$ cat src/rtl/group_scan_pkg.sv
// Shared types and helpers for the group scan controller: FSM states,
// settle-count bounds and the group-to-select-bit mapping.
package group_scan_pkg;

  localparam int unsigned SETTLE_MIN = 1;
  localparam int unsigned SETTLE_MAX = 15;
  localparam int unsigned SETTLE_W   = 4;

  typedef enum logic [1:0] {
    IDLE,
    DRIVE,
    SAMPLE,
    DONE
  } state_e;

  // Each group owns the two adjacent select bits starting at this index.
  function automatic int unsigned group_sel_lsb(input int unsigned g);
    return 2 * g;
  endfunction

  function automatic int unsigned settle_clamp(input int unsigned cycles);
    if (cycles < SETTLE_MIN) return SETTLE_MIN;
    if (cycles > SETTLE_MAX) return SETTLE_MAX;
    return cycles;
  endfunction

endpackage

$ cat src/rtl/group_scan_settle_cnt.sv
// Settle-time down-counter: load restarts at LOAD_VAL, tick counts down,
// expired is high once the count has reached zero.
module group_scan_settle_cnt
  import group_scan_pkg::*;
#(
  parameter int unsigned LOAD_VAL = 1
) (
  input  logic clk,
  input  logic rst,
  input  logic load,
  input  logic tick,
  output logic expired
);

  logic [SETTLE_W-1:0] cnt_q, cnt_d;

  always_comb begin
    cnt_d = cnt_q;
    if (load) begin
      cnt_d = SETTLE_W'(LOAD_VAL);
    end else if (tick && (cnt_q != '0)) begin
      cnt_d = cnt_q - 1'b1;
    end
  end

  always_ff @(posedge clk or posedge rst) begin
    if (rst) begin
      cnt_q <= '0;
    end else begin
      cnt_q <= cnt_d;
    end
  end

  assign expired = (cnt_q == '0);

endmodule

$ cat src/rtl/group_scan_ctrl.sv
// Group scan controller: walks masked-in select groups, samples the hit line
// per group and publishes the result. GROUP_SCAN_EARLY_EXIT_EN stops on first hit.
module group_scan_ctrl
  import group_scan_pkg::*;
#(
  parameter int unsigned SETTLE_CYCLES = 1,
  parameter int unsigned NGROUPS       = 4
) (
  input  logic                   clk,
  input  logic                   rst,
  input  logic                   start,
  input  logic [NGROUPS-1:0]     group_mask,
  input  logic                   hit,
  output logic [2*NGROUPS-1:0]   sel,
  output logic                   busy,
  output logic                   done,
  output logic [NGROUPS-1:0]     active,
  output logic                   any_active
);

  localparam int unsigned      IDX_W     = (NGROUPS > 1) ? $clog2(NGROUPS) : 1;
  localparam logic [IDX_W-1:0] LAST_IDX  = IDX_W'(NGROUPS - 1);
  localparam int unsigned      SETTLE_LD = settle_clamp(SETTLE_CYCLES);

  state_e               state_q, state_d;
  logic [IDX_W-1:0]     idx_q, idx_d;
  logic [NGROUPS-1:0]   mask_q, mask_d;
  logic [NGROUPS-1:0]   work_q, work_d;
  logic [NGROUPS-1:0]   active_q, active_d;
  logic                 cnt_load, cnt_tick, cnt_expired;
  logic                 last_grp, grp_in, drive_sel;

  group_scan_settle_cnt #(
    .LOAD_VAL(SETTLE_LD)
  ) u_settle (
    .clk    (clk),
    .rst    (rst),
    .load   (cnt_load),
    .tick   (cnt_tick),
    .expired(cnt_expired)
  );

  always_comb begin
    state_d   = state_q;
    idx_d     = idx_q;
    mask_d    = mask_q;
    work_d    = work_q;
    active_d  = active_q;
    cnt_load  = 1'b0;
    cnt_tick  = 1'b0;
    drive_sel = 1'b0;
    last_grp  = (idx_q == LAST_IDX);
    grp_in    = mask_q[idx_q];

    case (state_q)
      IDLE: begin
        if (start) begin
          mask_d   = group_mask;
          work_d   = '0;
          idx_d    = '0;
          cnt_load = 1'b1;
          state_d  = DRIVE;
        end
      end
      DRIVE: begin
        if (!grp_in) begin
          if (last_grp) begin
            state_d = DONE;
          end else begin
            idx_d    = idx_q + IDX_W'(1);
            cnt_load = 1'b1;
          end
        end else begin
          drive_sel = 1'b1;
          if (cnt_expired) begin
            state_d = SAMPLE;
          end else begin
            cnt_tick = 1'b1;
          end
        end
      end
      SAMPLE: begin
        drive_sel     = 1'b1;
        work_d[idx_q] = hit;
`ifdef GROUP_SCAN_EARLY_EXIT_EN
        if (last_grp || hit) begin
`else
        if (last_grp) begin
`endif
          state_d = DONE;
        end else begin
          idx_d    = idx_q + IDX_W'(1);
          cnt_load = 1'b1;
          state_d  = DRIVE;
        end
      end
      DONE: begin
        state_d = IDLE;
      end
    endcase

    // Publish on the edge into DONE so the new result is visible with the done pulse,
    // including the bit sampled in that same final SAMPLE cycle.
    if ((state_d == DONE) && (state_q != DONE)) begin
      active_d = work_d;
    end
  end

  always_comb begin
    sel = '0;
    if (drive_sel) begin
      sel[group_sel_lsb(32'(idx_q)) +: 2] = 2'b11;
    end
  end

  always_ff @(posedge clk or posedge rst) begin
    if (rst) begin
      state_q  <= IDLE;
      idx_q    <= '0;
      mask_q   <= '0;
      work_q   <= '0;
      active_q <= '0;
    end else begin
      state_q  <= state_d;
      idx_q    <= idx_d;
      mask_q   <= mask_d;
      work_q   <= work_d;
      active_q <= active_d;
    end
  end

  assign busy       = (state_q != IDLE);
  assign done       = (state_q == DONE);
  assign active     = active_q;
  assign any_active = |active_q;

endmodule
$ cat config.mk
export PLATFORM = asap7
export DESIGN_NAME = group_scan_ctrl
export DESIGN_NICKNAME = d
export VERILOG_FILES = /design/src/rtl/group_scan_pkg.sv /design/src/rtl/group_scan_settle_cnt.sv /design/src/rtl/group_scan_ctrl.sv
export SDC_FILE = /design/constraint.sdc
export NUM_CORES = 1
export LEC_CHECK = 0
export ABC_AREA = 0
export BUFFER_PORTS_ARGS = -buffer_cell BUFx2_ASAP7_75t_R
export CORE_UTILIZATION = 45
export CORNER = TC
export CTS_CLUSTER_DIAMETER = 25
export DETAILED_ROUTE_END_ITERATION = 8
export HOLD_SLACK_MARGIN = 10.0
export PLACE_DENSITY_LB_ADDON = 0.1
export SLEW_MARGIN = 20
export SYNTH_ARGS = -nofsm -noshare
export SYNTH_HDL_FRONTEND = slang
export SYNTH_SLANG_ARGS = --single-unit
$ cat constraint.sdc
# times in ps, capacitances in fF
create_clock -name clk -period 380 [get_ports clk]
set_input_delay 76 -clock clk [delete_from_list [all_inputs] [get_ports clk]]
set_output_delay 76 -clock clk [all_outputs]
set_load 0.5 [all_outputs]
* Yosys cells after proc, flatten, opt, wreduce, memory -nomap -nowiden
Index checks and enable logic that the tools add are counted.
** Storage, ports and cells
- Register bits after elaboration :: 20
** Cells by class
- Add/subtract/negate cells :: 3
- Magnitude comparators :: 2
- Equality and inequality tests :: 8
- Reductions and logical operators :: 12
- Shift-type cells :: 2
- Muxes and demuxes :: 29
- Bitwise gates (word level) :: 1
** Operators with widths (number)
- 3-bit negation with 34-bit output :: 1
- 2-bit by 34-bit variable shift with 8-bit output, first input constant :: 1
- 2-bit by 34-bit indexed part select with 8-bit output, first input constant :: 1
- 2-bit two-way mux :: 8
- 4-bit two-way mux :: 3
- 1-bit two-way mux :: 9
- 8-bit AND :: 1
- 2-bit == test, second input constant :: 4
- 8-bit two-way mux :: 1
- 2-bit case mux with 4 select lines :: 1
- 4-bit case mux with 2 select lines :: 1
- 2-bit != test, second input constant :: 3
- 2-bit case mux with 3 select lines :: 1
- 4-bit bitwise mux :: 1
- 4-bit zero test :: 1
- 2-bit nonzero test :: 2
- 4-bit nonzero test :: 1
- 4-bit OR reduction :: 1
- 4-bit by 1-bit subtractor with 4-bit output, second input constant :: 1
- 1-bit logical AND :: 3
- 2-bit by 3-bit less-than comparator with 1-bit output, second input constant :: 1
- 1-bit case mux with 3 select lines :: 1
- 3-bit AND reduction :: 1
- 3-bit nonzero test :: 1
- 8 further kinds :: 8

* Logic depth before layout (Yosys ltp)
Gate-level depths: netlist of the first run.
- Depth in word-level cells :: 7
- Mapped depth :: 8

* By module
From an unflattened synthesis of the first run, not the netlist that was laid out.
** Unflattened totals
- Cell total of the unflattened synthesis :: 129
- Area total of the unflattened synthesis :: 17.788 um^2
** Modules (own cells, without submodules)
- group_scan_ctrl :: sequential area each 6.065 um^2, area an instance 14.565 um^2, cells an instance 107, times used 1
- group_scan_settle_cnt :: sequential area each 1.516 um^2, area an instance 3.222 um^2, cells an instance 22, times used 1

* Worst setup path before layout of the first run
Ideal clock, no wire load.
- Path type :: reg2out
- Start point :: register idx_q[1]
- End point :: output sel[7]
- Setup slack :: 46.4 ps
- Buffers on the path :: 2
- Arrival time :: 257.6 ps
- Stages on the path, launching flop included :: 8
- Cells stage by stage :: DFFASRHQNx1 -> INVx1 -> OA211x2 -> OA21x2 -> BUFx3 -> OR2x2 -> AND2x2 -> BUFx2
** On the way
- Cells in the longest elaborated chain, start to end :: 5
** RTL lines
- start: declaration :: line group_scan_ctrl.sv:26 : logic [IDX_W-1:0] idx_q, idx_d;
- start signal: assignment :: line group_scan_ctrl.sv:125 : idx_q <= idx_d;
- branches (longest 4 deep; another with 3-bit negation with 34-bit output)
- 8-bit two-way mux * :: line group_scan_ctrl.sv:111 : if (drive_sel) begin
- end: declaration :: line group_scan_ctrl.sv:14 : output logic [2*NGROUPS-1:0] sel,
Every way passes the cells marked *. The select of a mux whose other input is x is not followed.

* Worst setup path after layout of the first run
- Start point :: register idx_q[0]
- End point :: output sel[2]
The elaborated chain is that of the path after synthesis.

==> impl_metrics.json, run 1 <==
{
  "grt_usage_pct": 5.88,
  "fmax_mhz": 2760,
  "worst_setup_path_start_kind": "flip-flop",
  "first_pass_iters": 2,
  "syn_area_per_cell_um2": 0.138,
  "ff_latch_area_um2": 7.58,
  "worstMarginPinSlew_ps": 171,
  "cp_cell_sequence": "NAND2x1, OA211x2, OA21x2, OR2x2, AND3x1, BUFx2",
  "n_fill_cell": 213,
  "ff2ff_path_depth": 5,
  "mostFrequentLayoutCell": "BUFx2",
  "vias_per_cell": 5.78,
  "synth_area_leaders": "DFFASRHQNx1 44%, OA21x2 7.7%, AND2x2 4.6%, AO21x1 4.6%, NAND2x1 4.6%",
  "setup_slack_ps": 18.3,
  "wl_m2_um": 124,
  "cts_hold_buf": 0,
  "dpl_cell_area_um2": 19.9,
  "grt_pass1_wl_um": 501,
  "hold_depth": 2,
  "critPathMaxFanout": 5,
  "worst_slew_margin_rel_pct": 46.6,
  "clock_sinks": 20,
  "yosys_warnings": 1,
  "clk_pin_slew_ps": 32,
  "dieArea_um2": 67.2,
  "drc_errors": 0,
  "yosys.area.top_type": "DFFASRHQNx1",
  "final_cell_mix": "25 x BUFx2, 20 x DFFASRHQNx1, 20 x TIEHIx1",
  "antenna_left": 0,
  "vdd_drop_max_mv": 4.25,
  "yosys.area.top_type_share_pct": 43.9,
  "gp_congestion": 0.477,
  "htreeDepth": 1,
  "synth-seq-cells": 20,
  "fin_area_um2": 20.6,
  "cts_root_buf": "BUFx2",
  "wirelength_um": 309,
  "seq_area_frac_synth_pct": 43.9,
  "synth_cell_types": 25,
  "cp_slowest_cell": "DFFASRHQNx1",
  "fp.dieW_um": 8.20,
  "hold_viol": 0,
  "multi_input_area_um2": 7.73,
  "fin_skew_ps": 5.14,
  "worst_path_largest_cell_delay_ps": 81,
  "drt-wirelength-per-cell_um": 1.49,
  "min-delay-path-class": "in2reg",
  "crit_type": "reg2out",
  "rsz0062_at_grt": "no",
  "m4_length_um": 26,
  "die_y_um": 8.20,
  "initial_utilization_pct": 47.2,
  "hp-start": "group_mask[2]",
  "synth-async-reset-ratio_pct": 100,
  "synthCells": 125,
  "num_rows": 22,
  "fin_nets": 172,
  "dp_hpwl_um": 238,
  "crit_arrival_ps": 286,
  "status": "finished, final reports clean",
  "cts_tree": "done",
  "power_density_nw_per_um2": 17100,
  "crit-reg2reg-launch": "state_q[1]",
  "portBuffers": 22,
  "setup_violations": 0,
  "required_ps": 304,
  "vias": 1197,
  "finalPower_uw": 353,
  "insertion_delay_ps": 47,
  "end_kind": "output pin",
  "grt_max_degree": 21,
  "syn_area_um2": 17.3,
  "numCtsBuffers": 3,
  "p_leak_uw": 0.0136,
  "io_pins": 23,
  "max-clock-path-buffers": 2,
  "dr_wl_m3_um": 145,
  "grt_pass1_vias": 1125,
  "pre_cts_slack_ps": 38.0,
  "synthFlopType": "DFFASRHQNx1",
  "fin_tns_setup_ps": 0,
  "setup.worst_path.start": "idx_q[0]",
  "drt_iter0_drc": 28,
  "drive_gt1_share_pct": 38.0,
  "maxCapViolCount": 0,
  "min_period_ps": 362,
  "layout_worst_path_cycle_share_pct": 95.2,
  "n_antenna_cell": 0,
  "grt.overflow.total": 0,
  "area_growth_pct": 19.2,
  "drv_slew": 0,
  "finalCoreUtilization_pct": 56.3,
  "core_area_um2": 36.6
}
## flip-flops by register name, indices dropped and copies added, names as in the netlist
| signal | count |
|---|---|
| mask_q | 4 |
| active | 4 |
| work_q | 4 |
| idx_q | 2 |
| u_settle.cnt_q | 4 |
| state_q | 2 |
## path summary, 6_finish.rpt
path	endpoint	slack [ps]
worst max-delay path	sel[2]	18
worst min-delay path	mask_q[2]	47
worst max register to register	active[0]	101
worst min register to register	u_settle.cnt_q[3]	64
max in group asynchronous	state_q[0]	283
min in group asynchronous	u_settle.cnt_q[0]	65
## metrics by stage
| step | cells | hold WS, ps |
|---|---|---|
| after global placement | 200 | 65.2 |
| final | 207 | 46.7 |
| after global routing | 207 | 43.8 |
| after CTS | 207 | 45.6 |
| after floorplan | 144 | 61.5 |
| after detailed placement | 200 | 65.4 |
## critical path, delay by kind of cell (launching register included)
family | cells | cell delay (ps)
DFF | 1 | 81
and+or+nand+nor | 3 | 77
buffers and inverters | 1 | 19
AOI/OAI and AO/OA | 2 | 62
## cell families (layout without fill, tap and decap cells)
kind of cell	count (synthesis)	in the layout	synth area share, %
AOI/OAI and AO/OA	38	38	24.1
and+or+nand+nor	38	38	20.6
DFF	20	20	43.9
other	1	20	0.253
buffers and inverters	28	47	11.1
## repair_timing
item / CTS / global route
resized for setup: 0 / 0
endpoints found under the setup margin: 8 / 0
setup buffers: 3 / 0
## layer usage
metal / track usage (%) / share of wire, %
M3: 11.2 / 47
M7: 0 / 0
M4: 2.03 / 8.4
M5: 2.45 / 4.2
M6: 0 / 0
M2: 13.3 / 40
## synthesized netlist by cell type (2+ instances only)
cell,n
OR3x1,3
NAND2x1,9
OAI21x1,6
BUFx6f,4
BUFx2,4
NOR2x1,4
AND2x2,9
AO32x1,3
AND4x1,3
INVx1,16
OA211x2,2
DFFASRHQNx1,20
AOI21x1,2
OA21x2,13
BUFx3,4
OR2x2,4
AND3x1,3
AO21x1,9
## power breakdown
part | total, uW | switching [uW] | internal (uW)
combinational | 210 | 104 | 106
sequential | 108 | 18.3 | 89.3
clock | 35.7 | 18.7 | 17.0
total | 353 | 141 | 212
## area by class of cell
| type | count | share of cell area (%) |
|---|---|---|
| clock buffer | 4 | 1.91 |
| inverter | 16 | 3.40 |
| multi-input combinational | 76 | 37.5 |
| sequential | 20 | 36.8 |
| tap | 44 | 6.23 |
| tie | 20 | 4.25 |
| timing repair buffer | 27 | 9.91 |
Note: power is estimated with default switching activity, not from simulation.
==> run 2, diff against run 1 <==
==> constraint.sdc (replaced) <==
# times in ps, capacitances in fF
create_clock -name clk -period 417 [get_ports clk]
set_input_delay 83.4 -clock clk [delete_from_list [all_inputs] [get_ports clk]]
set_output_delay 83.4 -clock clk [all_outputs]
set_load 0.5 [all_outputs]
==> run 2 against run 1 <==
Combinational power is 10% lower. First-iteration DRC count fell by 68%. Clock-buffer cell count stayed put. Sequential share of layout area up 0.052 points. Clock power decreased by 8.7%. Register-to-register slack gained 35 ps. Routed wire length is 0.32% higher. Sequential power is 7% lower. Clock skew shrank 0.93 ps. Hold slack improved by 6.7 ps. Cell count decreased by 0.48%. Power down 9.3%. Largest cell class unchanged. Largest power group unchanged.
==> impl_metrics.json, run 2 (synthesis results as in run 1) <==
{
  "fin_nets": 171,
  "htreeDepth": 1,
  "p_leak_uw": 0.0136,
  "num_rows": 22,
  "fin_area_um2": 20.6,
  "dieArea_um2": 67.2,
  "vdd_drop_max_mv": 3.60,
  "end_kind": "output pin",
  "worst-path-stages": 6,
  "drv_slew": 0,
  "hold_depth": 2,
  "worst_slew_margin_rel_pct": 46.8,
  "fp.dieW_um": 8.20,
  "portBuffers": 22,
  "rsz0062_at_grt": "no",
  "vias_per_cell": 5.81,
  "dpl_cell_area_um2": 19.9,
  "drc_errors": 0,
  "vias": 1197,
  "io_pins": 23,
  "pwr-share-clk_pct": 10.2,
  "n_antenna_cell": 0,
  "wirelength_um": 310,
  "die_y_um": 8.20,
  "crit_type": "reg2out",
  "clock_sinks": 20,
  "power_density_nw_per_um2": 15600,
  "drive_gt1_share_pct": 37.7,
  "ff2ff_path_depth": 5,
  "required_ps": 334,
  "dp_hpwl_um": 241,
  "min-delay-path-class": "in2reg",
  "grt_pass1_vias": 1125,
  "insertion_delay_ps": 47,
  "cp_slowest_cell": "DFFASRHQNx1",
  "layout_worst_path_cycle_share_pct": 97.4,
  "worst_path_largest_cell_delay_ps": 85,
  "critPathTopFamily": "compound AO/OA/AOI/OAI gates",
  "final_cell_mix": "25 x BUFx2, 20 x DFFASRHQNx1, 20 x TIEHIx1",
  "initial_utilization_pct": 47.2,
  "gp_congestion": 0.482,
  "grt.overflow.total": 0,
  "switching_share_pct": 40.1,
  "worst_setup_path_start_kind": "flip-flop",
  "fmax_mhz": 2460,
  "area_growth_pct": 19.1,
  "switching_power_uw": 128,
  "min_period_ps": 406,
  "max-clock-path-buffers": 2,
  "mostFrequentLayoutCell": "BUFx2",
  "share_seq_of_total_power_pct": 31.2,
  "fin_skew_ps": 4.22,
  "clk_pin_slew_ps": 33,
  "finalPower_uw": 320,
  "cp_cell_sequence": "INVx1, OA211x2, OA21x2, OR2x2, AND2x2, BUFx2",
  "cts_resized": 0,
  "pwr-share-comb_pct": 58.6,
  "crit_arrival_ps": 323,
  "dp.cells": 199,
  "setup_violations": 0,
  "power.internal_uw": 192,
  "grt_usage_pct": 5.94,
  "status": "finished, final reports clean",
  "cts_root_buf": "BUFx2",
  "n_fill_cell": 198,
  "grt_pass1_wl_um": 503,
  "stdcell_count": 206,
  "numCtsBuffers": 3,
  "ff_latch_area_um2": 7.58,
  "maxCapViolCount": 0,
  "crit_buf_inv": 2,
  "hold_viol": 0,
  "drt-wirelength-per-cell_um": 1.50,
  "grt_max_degree": 21,
  "drt_iter0_drc": 9,
  "multi_input_area_um2": 7.73,
  "worstMarginPinSlew_ps": 170,
  "core_area_um2": 36.6,
  "fin_tns_setup_ps": 0,
  "first_pass_iters": 3,
  "antenna_left": 0,
  "cts_tree": "done",
  "critPathMaxFanout": 9
}
## run 2: cell types whose count changed in the layout (fill, tap and decap cells not counted), sizes merged
cell | before | now
BUF | 31 | 30
## run 2: power by group through the flow
stage | combinational, uW | sequential, uW | clock (uW)
6_report | 188 | 100 | 32.6
2_1_floorplan | 165 | 97.8 | 0
5_1_grt | 198 | 102 | 34.6
3_3_place_gp | 176 | 104 | 0
4_1_cts | 189 | 100 | 33.6
3_5_place_dp | 177 | 105 | 0
## run 2: worst paths after layout
kind	startpoint	slack [ps]	end
max	idx_q[1]	11	sel[0]
min	group_mask[2]	53	mask_q[2]
max reg2reg	state_q[1]	136	active[2]
min reg2reg	u_settle.cnt_q[3]	65	u_settle.cnt_q[3]
max in group asynchronous	rst	313	mask_q[1]
min in group asynchronous	rst	72	u_settle.cnt_q[3]
## run 2: area by class of cell
type                       count  share of cell area, %
inverter                      16                   3.40
tie                           20                   4.25
tap                           44                   6.24
sequential                    20                   36.9
timing repair buffer          26                   9.78
multi-input combinational     76                   37.6
clock buffer                   4                   1.91
## run 2: what timing repair did
| item | CTS | global route |
|---|---|---|
| setup buffers | 3 | 0 |
| hold buffers | 0 | 0 |
| endpoints found under the setup margin | 8 | 0 |
## run 2: routing by layer
metal / vias up / global-route usage, % / wire length [um]
M7: - / 0 / 0
M6: 0 / 0 / 0
M5: 0 / 2.71 / 14
M4: 15 / 2.03 / 30
M3: 72 / 11.2 / 143
M2: 647 / 13.5 / 121
M1: 463 / - / -
## run 2: metrics by stage
step / utilization, % / hold WS (ps) / setup slack (ps)
finish: 56.3 / 53.4 / 11.0
global route: 56.3 / 50.9 / 1.59
CTS: 56.3 / 51.8 / 10.1
detailed placement: 54.3 / 66.1 / 50.8
global placement: 54.3 / 65.2 / 56.9
floorplan: - / 61.5 / 76.0
## run 2: worst register-to-register path: cells and delay by family (launching register included)
kind | cells | stage delay [ps]
simple gates | 2 | 70
flops | 1 | 95
compound gates | 2 | 73
buf+inv | 1 | 29
==> run 3, diff against run 2 <==
--- a/config.mk
+++ b/config.mk
@@ -16,4 +16,6 @@
 export SLEW_MARGIN = 20
 export SYNTH_ARGS = -nofsm -noshare
 export SYNTH_HDL_FRONTEND = slang
+export SYNTH_HIERARCHICAL = 1
+export SYNTH_MINIMUM_KEEP_SIZE = 0
 export SYNTH_SLANG_ARGS = --single-unit
==> run 3 against run 2 <==
Global-route usage is 0.45 points lower. Register-to-register slack got worse by 35 ps. First-iteration DRC count rose to 5.2 times the previous value. Critical endpoint is now sel[2]. Critical path type unchanged. Clock power barely moved. Power decreased by 4.3%. Sequential cell count stayed put.
==> impl_metrics.json, run 3 <==
{
  "dp.cells": 202,
  "first_pass_iters": 2,
  "clk_pin_slew_ps": 33,
  "core_area_um2": 36.9,
  "synth-seq-cells": 20,
  "fin_tns_setup_ps": 0,
  "power_density_nw_per_um2": 14900,
  "min-delay-path-class": "in2async",
  "seq_area_frac_synth_pct": 42.6,
  "rsz0062_at_grt": "no",
  "grt.overflow.total": 0,
  "grtUsagem3_pct": 9.04,
  "drive_gt1_share_pct": 38.9,
  "area_growth_pct": 16.1,
  "status": "finished, final reports clean",
  "wl_m2_um": 123,
  "busiest_layer": "M2",
  "grt_pass1_vias": 1048,
  "synth_common_cells": "20 x DFFASRHQNx1, 16 x OA21x2, 15 x INVx1",
  "max-clock-path-buffers": 2,
  "vias_per_cell": 5.75,
  "worst_setup_path_start_kind": "flip-flop",
  "cp_slowest_cell": "DFFASRHQNx1",
  "dr_wl_m3_um": 122,
  "cts_resized": 0,
  "cts_tree": "done",
  "yosys.area.top_type": "DFFASRHQNx1",
  "share_seq_of_total_power_pct": 36.7,
  "yosys.area.top_type_share_pct": 42.6,
  "io_pins": 23,
  "power.internal_uw": 184,
  "fin_skew_ps": 4.89,
  "finalPower_uw": 307,
  "switching_power_uw": 123,
  "fin_nets": 171,
  "drv_slew": 0,
  "initial_utilization_pct": 48.2,
  "numCtsBuffers": 3,
  "critPathMaxFanout": 10,
  "end_kind": "output pin",
  "pre_cts_slack_ps": 86.3,
  "reg2reg_to": "u_settle/cnt_q[2]",
  "die_y_um": 8.29,
  "grt_use_m2_pct": 14.0,
  "synth_cell_types": 29,
  "synth_most_common_cell": "DFFASRHQNx1",
  "drt_iter0_drc": 47,
  "synthFlopType": "DFFASRHQNx1",
  "clock_sinks": 20,
  "use_m4_pct": 2.19,
  "maxCapViolCount": 0,
  "final_cell_mix": "25 x BUFx2, 20 x DFFASRHQNx1, 20 x TIEHIx1",
  "ff2ff_path_depth": 7,
  "htreeDepth": 1,
  "wirelength_um": 287,
  "cts_setup_buffers": 0,
  "pwr-share-clk_pct": 10.6,
  "fmax_mhz": 2580,
  "required_ps": 334,
  "dp_hpwl_um": 228,
  "drc_errors": 0,
  "pwr-share-comb_pct": 52.7,
  "portBuffers": 22,
  "gp_congestion": 0.469,
  "syn_area_per_cell_um2": 0.138,
  "syn_area_um2": 17.8,
  "cts_root_buf": "BUFx2",
  "layout_worst_path_cycle_share_pct": 92.9,
  "stdcell_count": 206,
  "grt_max_degree": 17,
  "m4_length_um": 32,
  "cp_cell_sequence": "AND2x2, AO211x2, NAND2x1, AO21x1, AND3x1, BUFx2",
  "setup_violations": 0,
  "fp.dieW_um": 8.29,
  "drt-wirelength-per-cell_um": 1.39,
  "dieArea_um2": 68.7,
  "num_rows": 22,
  "crit_type": "reg2out",
  "worst_path_largest_cell_delay_ps": 96,
  "min_period_ps": 387,
  "switching_share_pct": 40.1,
  "antenna_left": 0,
  "grt_pass1_wl_um": 474,
  "synthCells": 129,
  "insertion_delay_ps": 47,
  "cts_hold_buf": 0,
  "vias": 1185,
  "synth_area_leaders": "DFFASRHQNx1 43%, OA21x2 9.2%, NAND2x1 6.4%, BUFx6f 4.1%, INVx1 3.7%",
  "hold_viol": 0,
  "setup_slack_ps": 29.8,
  "worst_slew_margin_rel_pct": 56.4,
  "grt_usage_pct": 5.50,
  "yosys_warnings": 33,
  "vdd_drop_max_mv": 3.62,
  "crit-reg2reg-launch": "idx_q[1]",
  "worstMarginPinSlew_ps": 140,
  "p_leak_uw": 0.0140,
  "mostFrequentLayoutCell": "BUFx2",
  "crit_arrival_ps": 304,
  "n_antenna_cell": 0,
  "synth-async-reset-ratio_pct": 100,
  "r2r_setup_slack_ps": 101
}
run 3: cell types whose count changed in the layout (fill, tap and decap cells not counted), sizes merged, moves of 3 or more:
cell,previous run,this run
BUF,30,26
NAND2,10,13
OA21,13,16
OAI21,6,3
OR3,3,6
run 3: worst max-delay path: cells and delay by family, from the launching register on:
kind / cells / cell delay, ps
AOI/OAI and AO/OA: 2 / 55
buffers and inverters: 1 / 20
and+or+nand+nor: 3 / 86
DFF: 1 / 96
run 3: cells by family after synthesis:
kind of cell    count (synthesis)  synth area share (%)
compound gates                 35                  22.4
buf+inv                        29                  11.6
flops                          20                  42.6
other cells                     2                 0.492
simple gates                   43                  23.0
run 3: how the worst max path moves through the flow:
stage / start / end / slack, ps
CTS: idx_q[1] / sel[3] / 28
detailed placement: idx_q[1] / sel[3] / 86
global placement: idx_q[1] / sel[2] / 92
finish: idx_q[1] / sel[2] / 30
floorplan: idx_q[1] / sel[3] / 117
global route: idx_q[1] / sel[3] / 16
run 3: area by class of cell:
class	instances	area, um2
Multi-Input combinational cell	78	8.06
Timing Repair Buffer	22	1.60
Tie cell	20	0.875
Fill cell	220	16.2
Tap cell	44	1.28
Clock buffer	4	0.394
Sequential cell	20	7.58
Inverter	18	0.846
run 3: stage by stage:
| step | cell area [um2] | hold WS [ps] | util [%] |
|---|---|---|---|
| after global routing | 20.6 | 34.0 | 56.0 |
| after detailed placement | 20.3 | 59.3 | 54.9 |
| after global placement | 20.3 | 59.4 | 54.9 |
| final | 20.6 | 34.9 | 56.0 |
| after CTS | 20.6 | 34.8 | 56.0 |
| after floorplan | 18.6 | 56.1 | - |
run 3: layer usage:
metal | vias up | share of wire [%]
M2 | 651 | 43
M6 | 0 | 0
M7 | - | 0
M5 | 0 | 2.8
M4 | 12 | 11
M3 | 57 | 43
M1 | 465 | -
run 3: power groups by stage:
stage	Clock [uW]	Combinational, uW	Sequential (uW)
after floorplan	0	169	98.1
after global placement	0	161	114
after detailed placement	0	162	114
after CTS	33.4	163	112
after global routing	34.9	171	115
final	32.6	162	112
